$ cat src/rtl/axi_lite_stream_slave.sv
// AXI-lite slave that re-emits each accepted write as an {addr,data} stream beat
// and each accepted read as an address-only beat, then returns the read data
// arriving on the response stream. One transaction is in flight at a time.
`timescale 1ns/1ps
module axi_lite_stream_slave #(
    parameter int DATA_WD           = 8,
    parameter int ADDR_WD           = 8,
    parameter int DATA_ADDR_BYTE_WD = (DATA_WD + ADDR_WD) >> 3,
    parameter int RSP_TIMEOUT       = 256
) (
    input  logic                         clk,
    input  logic                         rst_n,
    input  logic                         awvalid,
    input  logic [ADDR_WD-1:0]           awaddr,
    output logic                         awready,
    input  logic                         wvalid,
    input  logic [DATA_WD-1:0]           wdata,
    output logic                         wready,
    output logic                         bvalid,
    output logic [1:0]                   brsp,
    input  logic                         bready,
    input  logic                         arvalid,
    input  logic [ADDR_WD-1:0]           araddr,
    output logic                         arready,
    output logic                         rvalid,
    output logic [DATA_WD-1:0]           rdata,
    output logic [1:0]                   rrsp,
    input  logic                         rready,
    output logic                         tvalid,
    output logic [ADDR_WD+DATA_WD-1:0]   tdata,
    output logic [DATA_ADDR_BYTE_WD-1:0] tkeep,
    input  logic                         tready,
    input  logic                         rsp_tvalid,
    input  logic [DATA_WD-1:0]           rsp_tdata,
    output logic                         rsp_tready
);

    localparam int ADDR_BYTES = ADDR_WD / 8;
    localparam int DATA_BYTES = DATA_WD / 8;
    // One extra count of headroom so RSP_TIMEOUT itself is representable.
    localparam int CNT_W      = $clog2(RSP_TIMEOUT + 2);

    typedef enum logic [2:0] {
        IDLE, WR_ACC, WR_PUSH, WR_RESP, RD_ACC, RD_PUSH, RD_WAIT, RD_RESP
    } state_t;

    state_t             state, state_nxt;
    logic [ADDR_WD-1:0] addr_q;
    logic [DATA_WD-1:0] data_q;
    logic               aw_got, w_got;
    logic               last_rd;
    logic [CNT_W-1:0]   cnt;
    logic               timeout_hit;

    // A zero RSP_TIMEOUT means wait forever for the read return.
    assign timeout_hit = (RSP_TIMEOUT != 0) && (cnt == CNT_W'(RSP_TIMEOUT));
    assign brsp        = 2'b00;

    // State register.
    always_ff @(posedge clk or negedge rst_n) begin
        if (!rst_n) state <= IDLE;
        else        state <= state_nxt;
    end

    // Next-state decode and handshake outputs, all driven from registered state only.
    always_comb begin
        state_nxt  = state;
        awready    = 1'b0;
        wready     = 1'b0;
        arready    = 1'b0;
        tvalid     = 1'b0;
        tdata      = '0;
        tkeep      = '0;
        bvalid     = 1'b0;
        rvalid     = 1'b0;
        rsp_tready = 1'b0;
        case (state)
            IDLE: begin
                if ((awvalid || wvalid) && (!arvalid || last_rd)) state_nxt = WR_ACC;
                else if (arvalid)                                   state_nxt = RD_ACC;
            end
            WR_ACC: begin
                awready = !aw_got;
                wready  = !w_got;
                if ((aw_got || awvalid) && (w_got || wvalid)) state_nxt = WR_PUSH;
            end
            WR_PUSH: begin
                tvalid = 1'b1;
                tdata  = {addr_q, data_q};
                tkeep  = '1;
                if (tready) state_nxt = WR_RESP;
            end
            WR_RESP: begin
                bvalid = 1'b1;
                if (bready) state_nxt = IDLE;
            end
            RD_ACC: begin
                arready = 1'b1;
                if (arvalid) state_nxt = RD_PUSH;
            end
            RD_PUSH: begin
                tvalid = 1'b1;
                tdata  = {addr_q, {DATA_WD{1'b0}}};
                tkeep  = {{ADDR_BYTES{1'b1}}, {DATA_BYTES{1'b0}}};
                if (tready) state_nxt = RD_WAIT;
            end
            RD_WAIT: begin
                rsp_tready = 1'b1;
                if (rsp_tvalid || timeout_hit) state_nxt = RD_RESP;
            end
            RD_RESP: begin
                rvalid = 1'b1;
                if (rready) state_nxt = IDLE;
            end
            default: state_nxt = IDLE;
        endcase
    end

    // Payload capture, arbitration memory, timeout counter and read response.
    always_ff @(posedge clk or negedge rst_n) begin
        if (!rst_n) begin
            addr_q  <= '0;
            data_q  <= '0;
            aw_got  <= 1'b0;
            w_got   <= 1'b0;
            last_rd <= 1'b1;
            cnt     <= '0;
            rdata   <= '0;
            rrsp    <= 2'b00;
        end else begin
            case (state)
                IDLE: begin
                    aw_got <= 1'b0;
                    w_got  <= 1'b0;
                    if (state_nxt == WR_ACC)      last_rd <= 1'b0;
                    else if (state_nxt == RD_ACC) last_rd <= 1'b1;
                end
                WR_ACC: begin
                    if (awvalid && !aw_got) begin
                        addr_q <= awaddr;
                        aw_got <= 1'b1;
                    end
                    if (wvalid && !w_got) begin
                        data_q <= wdata;
                        w_got  <= 1'b1;
                    end
                end
                RD_ACC: begin
                    cnt <= '0;
                    if (arvalid) addr_q <= araddr;
                end
                RD_WAIT: begin
                    // A return arriving on the timeout cycle still wins.
                    if (rsp_tvalid) begin
                        rdata <= rsp_tdata;
                        rrsp  <= 2'b00;
                    end else if (timeout_hit) begin
                        rdata <= '0;
                        rrsp  <= 2'b10;
                    end else if (RSP_TIMEOUT != 0) begin
                        cnt <= cnt + CNT_W'(1);
                    end
                end
                default: ;
            endcase
        end
    end

endmodule
$ cat config.mk
export PLATFORM = asap7
export DESIGN_NAME = axi_lite_stream_slave
export DESIGN_NICKNAME = d
export VERILOG_FILES = /design/src/rtl/axi_lite_stream_slave.sv
export SDC_FILE = /design/constraint.sdc
export NUM_CORES = 1
export LEC_CHECK = 0
export BUFFER_PORTS_ARGS = -buffer_cell BUFx2_ASAP7_75t_R
export CORE_UTILIZATION = 45
export CORNER = TC
export CTS_CLUSTER_DIAMETER = 10
export DETAILED_ROUTE_END_ITERATION = 7
export GPL_TIMING_DRIVEN = 1
export HOLD_SLACK_MARGIN = 12.0
export PLACE_DENSITY_LB_ADDON = 0.2
export SYNTH_ARGS = -nofsm -noshare
export SYNTH_HDL_FRONTEND = slang
export SYNTH_SLANG_ARGS = --single-unit
$ cat constraint.sdc
# times in ps, capacitances in fF
create_clock -name clk -period 370 [get_ports clk]
set_input_delay 37 -clock clk [delete_from_list [all_inputs] [get_ports clk]]
set_output_delay 37 -clock clk [all_outputs]
set_load 2 [all_outputs]
==> impl_metrics.json, run 1 <==
{
  "cts_buffers": 5,
  "start_kind": "flop",
  "drv_slew": 0,
  "path_cells": "INVx2, OR3x2, AND2x4, INVx1, BUFx2",
  "timing.rr.start": "state[1]",
  "yosys-top-cells-area": "DFFASRHQNx1 (44%), NOR2x1 (7.9%), AO21x1 (7.4%), INVx1 (4.8%), AND3x1 (4.1%)",
  "critPathKind": "flop to output pin",
  "htreeDepth": 2,
  "remaining_drc_errors": 0,
  "synth-seq-cells": 40,
  "ant_nets": 0,
  "final_cells": 457,
  "syn_to_final_growth_pct": 30.8,
  "dieWidth_um": 10.8,
  "hold_path_class": "input pin to flop",
  "drive_gt1_share_pct": 37.9,
  "internal-power_mw": 0.392,
  "cts.sinks": 40,
  "grt.overflow.total": 0,
  "place_congestion": 0.541,
  "arrival_ps": 308,
  "synth_compound_area_share_pct": 21.4,
  "finalPower_mw": 0.679,
  "required_ps": 333,
  "wire_per_inst_um": 1.60,
  "irDropWorstVdd_mv": 3.60,
  "hpwl_um": 540,
  "pwr-share-seq_pct": 35.2,
  "synth-adder-area-share_pct": 0,
  "synth_simple_gate_area_share_pct": 25.4,
  "syn_inst": 255,
  "p_sw_mw": 0.286,
  "worst_slew_pin_slew_ps": 174,
  "vias_per_cell": 6.12,
  "post-cts-setup-buffer-count": 0,
  "num_rows": 32,
  "routed_wl_um": 732,
  "cpPeakStageDelay_ps": 69,
  "fin_ws_ps": 25.3,
  "hold_viol_final": 0,
  "clock.fmax_mhz": 2900,
  "clock_skew_ps": 5.39,
  "slowest_stage": "DFFASRHQNx1",
  "syn_avg_cell_area_sq_um": 0.135,
  "synth_top_area_cell": "DFFASRHQNx1",
  "min-delay-start": "awaddr[7]",
  "design_area_sq_um": 45.1,
  "grt_max_degree": 41,
  "ys.flop_type": "DFFASRHQNx1",
  "grt_usage_pct": 8.07,
  "cts_buffer_depth": 2,
  "via_count": 2799,
  "status": "finished clean",
  "io_buffers": 74,
  "fin_crit_sh_pct": 93.1,
  "yosys-top-cells-count": "DFFASRHQNx1 (40), INVx1 (38), NOR2x1 (31), AO21x1 (29), AND3x1 (16)",
  "leakage_nw": 30.2,
  "worstSkewPairLatency_ps": 55,
  "root_buffer": "BUFx2",
  "die_h_um": 10.8,
  "p_sw_share_pct": 42.2,
  "io_pins": 78,
  "initial_utilization_pct": 45.9,
  "drt-initial-drc-count": 70,
  "syn-cell-area_sq_um": 34.5,
  "synth.distinct_cells": 33,
  "rsz0062_at_grt": "false",
  "grt_pass1_wl_um": 1200,
  "pwr-share-clk_pct": 8.7,
  "post-place-ws_ps": 67.2,
  "synth_xor_area_share_pct": 0,
  "first_global_vias": 2780,
  "fin_nets": 434,
  "drv_cap": 0,
  "dieArea_sq_um": 116,
  "async_reset_ff_share_pct": 100,
  "period_needed_ps": 345,
  "yosysMostFrequentCell": "DFFASRHQNx1",
  "slew_headroom_pct": 45.6,
  "fin_setup_tns_ps": 0,
  "setup_violations": 0,
  "combPwrFrac_pct": 56.1,
  "placed_area_sq_um": 42.5,
  "diodes": 0,
  "core_sq_um": 75.1,
  "tritoncts": "built",
  "yosys_warnings": 1,
  "cellPowerDensity_mw_per_mm2": 15000,
  "seq_area_frac_synth_pct": 44.0,
  "drt-pass1-iter-count": 3,
  "synth_top_cell_area_share_pct": 44.0,
  "worstSetupStartpoint": "state[2]",
  "critPathMaxFanout": 18,
  "clkTransAtPathRegs_ps": 41,
  "dp_cells": 422,
  "endpoint_kind": "output pin",
  "synth_comb_area_leader": "simple AND/OR/NAND/NOR gates"
}
## placed cells by master, fill, tap and decap left out, types with 2 or more instances in the layout
cell type	instances
AND5x1	3
AOI21x1	3
OAI21x1	3
TIELOx1	3
BUFx3	3
AND3x1	16
OA21x2	12
INVx3	2
AO21x1	29
INVx1	38
AO32x1	8
OA211x2	2
INVx2	2
AO22x1	2
AND4x1	3
BUFx2	107
DFFASRHQNx1	40
OR3x1	14
AND2x2	8
AOI22x1	3
NOR2x1	31
NAND2x1	3
TIEHIx1	40
AO31x2	3
AND5x2	2
AND2x4	2
OR4x1	3
## registers in the layout, indices dropped and copies added, names as in the netlist
register,count
rdata,8
w_got,1
data_q,8
rrsp,1
cnt,9
state,3
addr_q,8
aw_got,1
last_rd,1
## repair_timing
item / in CTS / in global routing
endpoints found under the hold margin: 19 / 8
gates resized for setup: 0 / 2
endpoints found under the setup margin: 0 / 11
hold buffers: 20 / 8
## power by group through the flow
| stage | Combinational, mW | Sequential [mW] | Clock, mW |
|---|---|---|---|
| 2_1_floorplan | 0.295 | 0.241 | 0 |
| 6_report | 0.380 | 0.239 | 0.0592 |
| 4_1_cts | 0.380 | 0.239 | 0.0606 |
| 5_1_grt | 0.402 | 0.243 | 0.0642 |
| 3_5_place_dp | 0.374 | 0.244 | 0 |
| 3_3_place_gp | 0.370 | 0.243 | 0 |
## area by class of cell
type / count / area [sq um]
clock buffers: 5 / 0.365
clock inverters: 2 / 0.146
fillers: 451 / 30.0
inverters: 40 / 1.78
multi-input cells: 158 / 16.2
flip-flops and latches: 40 / 15.2
well taps: 64 / 1.87
tie cells: 43 / 1.88
repair buffers: 105 / 7.70
## routing by layer
metal	GRT usage, %	vias to the layer above	wire length (um)
M7	0	-	0
M6	0	0	0
M5	3.39	0	48
M4	3.05	50	80
M3	16.6	177	356
M2	16.5	1475	247
M1	-	1097	-
## through the flow
| step | hold slack, ps | utilization, % |
|---|---|---|
| after floorplan | 10.3 | - |
| after global placement | 60.4 | 56.6 |
| after detailed placement | 59.9 | 56.6 |
| after CTS | 12.2 | 59.2 |
| after global routing | 12.1 | 60.1 |
| final | 15.0 | 60.1 |
## path summary, 6_finish.rpt
path	end	slack, ps	cells after the start
min	addr_q[7]	15	3
max reg2reg	addr_q[4]	97	5
min reg2reg	rrsp[1]	59	1
max	tvalid	25	5
min in group asynchronous	addr_q[2]	24	2
max in group asynchronous	last_rd	270	2
## critical path, delay by kind of cell (launching register included)
kind	cells	cell delay [ps]
and+or+nand+nor	2	109
buffers and inverters	3	73
DFF	1	69
## logic make-up after synthesis
| group | count (synthesis) |
|---|---|
| and+or+nand+nor | 91 |
| other | 2 |
| AOI/OAI and AO/OA | 67 |
| DFF | 40 |
| buffers and inverters | 55 |
(Power assumes the default switching activity.)
==> run 2, diff against run 1 <==
--- a/config.mk
+++ b/config.mk
@@ -5,6 +5,7 @@
 export SDC_FILE = /design/constraint.sdc
 export NUM_CORES = 1
 export LEC_CHECK = 0
+export ABC_AREA = 1
 export BUFFER_PORTS_ARGS = -buffer_cell BUFx2_ASAP7_75t_R
 export CORE_UTILIZATION = 45
 export CORNER = TC
==> run 2 against run 1 <==
Effect of this change:
- setup slack worse by 6.5 ps
- clock skew rose by 0.34 ps
- synthesized cell count up 8.6%
- register-to-register slack worse by 49 ps
- sequential cell count unchanged
- global-route usage down 0.50 points
- sequential share of layout area decreased by 1.4 points
- final cell count grew 6.8%
- largest cell class unchanged
- largest power group unchanged
==> impl_metrics.json, run 2 <==
{
  "status": "finished clean",
  "drv_slew": 0,
  "leakage_nw": 33.4,
  "worst_slew_pin_slew_ps": 197,
  "post-place-ws_ps": 57.1,
  "worstSkewPairLatency_ps": 55,
  "first_global_vias": 2659,
  "hold_path_class": "input pin to flop",
  "via_count": 2795,
  "largest_reg_flops": 9,
  "fin_setup_tns_ps": 0,
  "cts_buffer_depth": 2,
  "async_reset_ff_share_pct": 100,
  "yosys-top-cells-count": "NOR2x1 (43), INVx1 (41), DFFASRHQNx1 (40), AO21x1 (34), NAND2x1 (18)",
  "dieWidth_um": 10.9,
  "place_congestion": 0.522,
  "ys.flop_type": "DFFASRHQNx1",
  "diodes": 0,
  "top_register": "cnt",
  "dieArea_sq_um": 119,
  "slowest_stage": "DFFASRHQNx1",
  "syn_to_final_growth_pct": 31.5,
  "final_cell_mix": "BUFx2 (115), NOR2x1 (43), INVx1 (41)",
  "vias_per_cell": 5.73,
  "htreeDepth": 2,
  "final_common_cell": "BUFx2",
  "syn-cell-area_sq_um": 35.9,
  "setup_violations": 0,
  "fin_crit_sh_pct": 94.9,
  "grt_pass1_wl_um": 1200,
  "ant_nets": 0,
  "start_kind": "flop",
  "required_ps": 333,
  "cts_buffers": 5,
  "hpwl_um": 559,
  "syn_inst": 277,
  "grt_max_degree": 41,
  "drt-pass1-iter-count": 2,
  "clkTransAtPathRegs_ps": 40,
  "multi_input_area_sq_um": 16.9,
  "cpLargestDelayFamily": "simple AND/OR/NAND/NOR gates",
  "fin_nets": 464,
  "yosys-top-cells-area": "DFFASRHQNx1 (42%), NOR2x1 (10%), AO21x1 (8.3%), INVx1 (5.0%), NAND2x1 (4.4%)",
  "drv_cap": 0,
  "path_buf_inv": 3,
  "wire_per_inst_um": 1.50,
  "drive_gt1_share_pct": 38.2,
  "critPathMaxFanout": 9,
  "num_rows": 32,
  "fill_cells": 451,
  "arrival_ps": 314,
  "slew_headroom_pct": 38.4,
  "cellPowerDensity_mw_per_mm2": 14400,
  "irDropWorstVdd_mv": 3.12,
  "drt-initial-drc-count": 68,
  "syn_avg_cell_area_sq_um": 0.129,
  "synth.distinct_cells": 33,
  "die_h_um": 10.9,
  "synth-seq-cells": 40,
  "seq_area_frac_synth_pct": 42.3,
  "io_pins": 78,
  "path_cells": "INVx2, NOR2x1, NAND2x1, AND2x2, INVx1, BUFx2",
  "rsz0062_at_grt": "false",
  "fin_ws_ps": 18.8,
  "cpPeakStageDelay_ps": 88,
  "clock_skew_ps": 5.73,
  "seqCellArea_sq_um": 15.2,
  "grt_usage_pct": 7.58,
  "initial_utilization_pct": 46.9,
  "hold_ws_ps": 13.1,
  "tritoncts": "built",
  "yosys_warnings": 1,
  "finish.utilization_pct": 61.6,
  "remaining_drc_errors": 0,
  "hold_viol_final": 0,
  "grt.overflow.total": 0,
  "core_sq_um": 76.5,
  "synth_top_area_cell": "DFFASRHQNx1",
  "period_needed_ps": 351,
  "cts-resized-gates": 0,
  "synth_top_cell_area_share_pct": 42.3,
  "clock.fmax_mhz": 2850,
  "yosysMostFrequentCell": "NOR2x1",
  "critPathKind": "flop to output pin",
  "root_buffer": "BUFx2",
  "io_buffers": 74,
  "endpoint_kind": "output pin",
  "cts.sinks": 40,
  "routed_wl_um": 732
}
run 2: changes by cell type after synthesis, moves of 5 or more:
cell / delta
AO32x1: -8
AO21x1: +5
AND2x2: +8
OA21x2: -8
NAND3x1: +5
NOR2x1: +12
AO21x2: +6
AO22x1: +7
OR3x1: -12
NAND2x1: +14
run 2: power breakdown:
part           switching, mW  internal, mW
Clock                 0.0441        0.0275
Combinational          0.214         0.170
Sequential            0.0397         0.185
Total                  0.298         0.382
run 2: final timing paths:
| kind | start | end | slack (ps) | cells past startpoint |
|---|---|---|---|---|
| setup / recovery | state[1] | tvalid | 19 | 6 |
| hold / removal | rsp_tdata[7] | rdata[7] | 13 | 3 |
| setup reg to reg | state[1] | cnt[2] | 48 | 8 |
| hold reg to reg | last_rd | last_rd | 54 | 1 |
| max in group asynchronous | rst_n | last_rd | 276 | 2 |
| min in group asynchronous | rst_n | data_q[2] | 17 | 2 |
run 2: per-layer routing:
metal	vias to the layer above	GRT usage, %	routed length (um)
M7	-	0	0
M6	0	0	0
M5	0	3.52	52
M4	58	2.09	57
M3	161	15.2	356
M2	1460	16.3	265
M1	1116	-	-
run 2: logic make-up after synthesis:
logic type / after synthesis / share of synthesized area (%)
buffers and inverters: 62 / 10.4
flip-flops: 40 / 42.3
AO/OA/AOI/OAI: 61 / 17.0
other: 2 / 0.244
XOR/XNOR: 2 / 0.894
AND/OR/NAND/NOR: 110 / 29.1
run 2: repair_timing:
item / CTS / global route
endpoints found under the setup margin: 0 / 2
endpoints found under the hold margin: 18 / 19
hold buffers: 25 / 11
setup buffers: 0 / 1
run 2: through the flow:
| stage | cell area (sq um) | cells | total power [mW] |
|---|---|---|---|
| final | 47.2 | 488 | 0.680 |
| after global routing | 47.2 | 488 | 0.710 |
| after CTS | 46.3 | 476 | 0.681 |
| after detailed placement | 43.7 | 443 | 0.606 |
| after global placement | 43.7 | 443 | 0.603 |
| after floorplan | 37.7 | 318 | 0.543 |
run 2: area by class of cell:
class / instances / share of cell area [%]
Sequential cell: 40 / 32.2
Clock buffer: 6 / 1.21
Tap cell: 64 / 3.96
Clock inverter: 2 / 0.340
Multi-Input combinational cell: 173 / 35.8
Inverter: 46 / 4.79
Tie cell: 43 / 3.99
Timing Repair Buffer: 114 / 17.7
run 2: worst min-delay path: cells and delay by family:
family                 cells  cell delay, ps
buffers and inverters      2              32
AOI/OAI and AO/OA          1              21
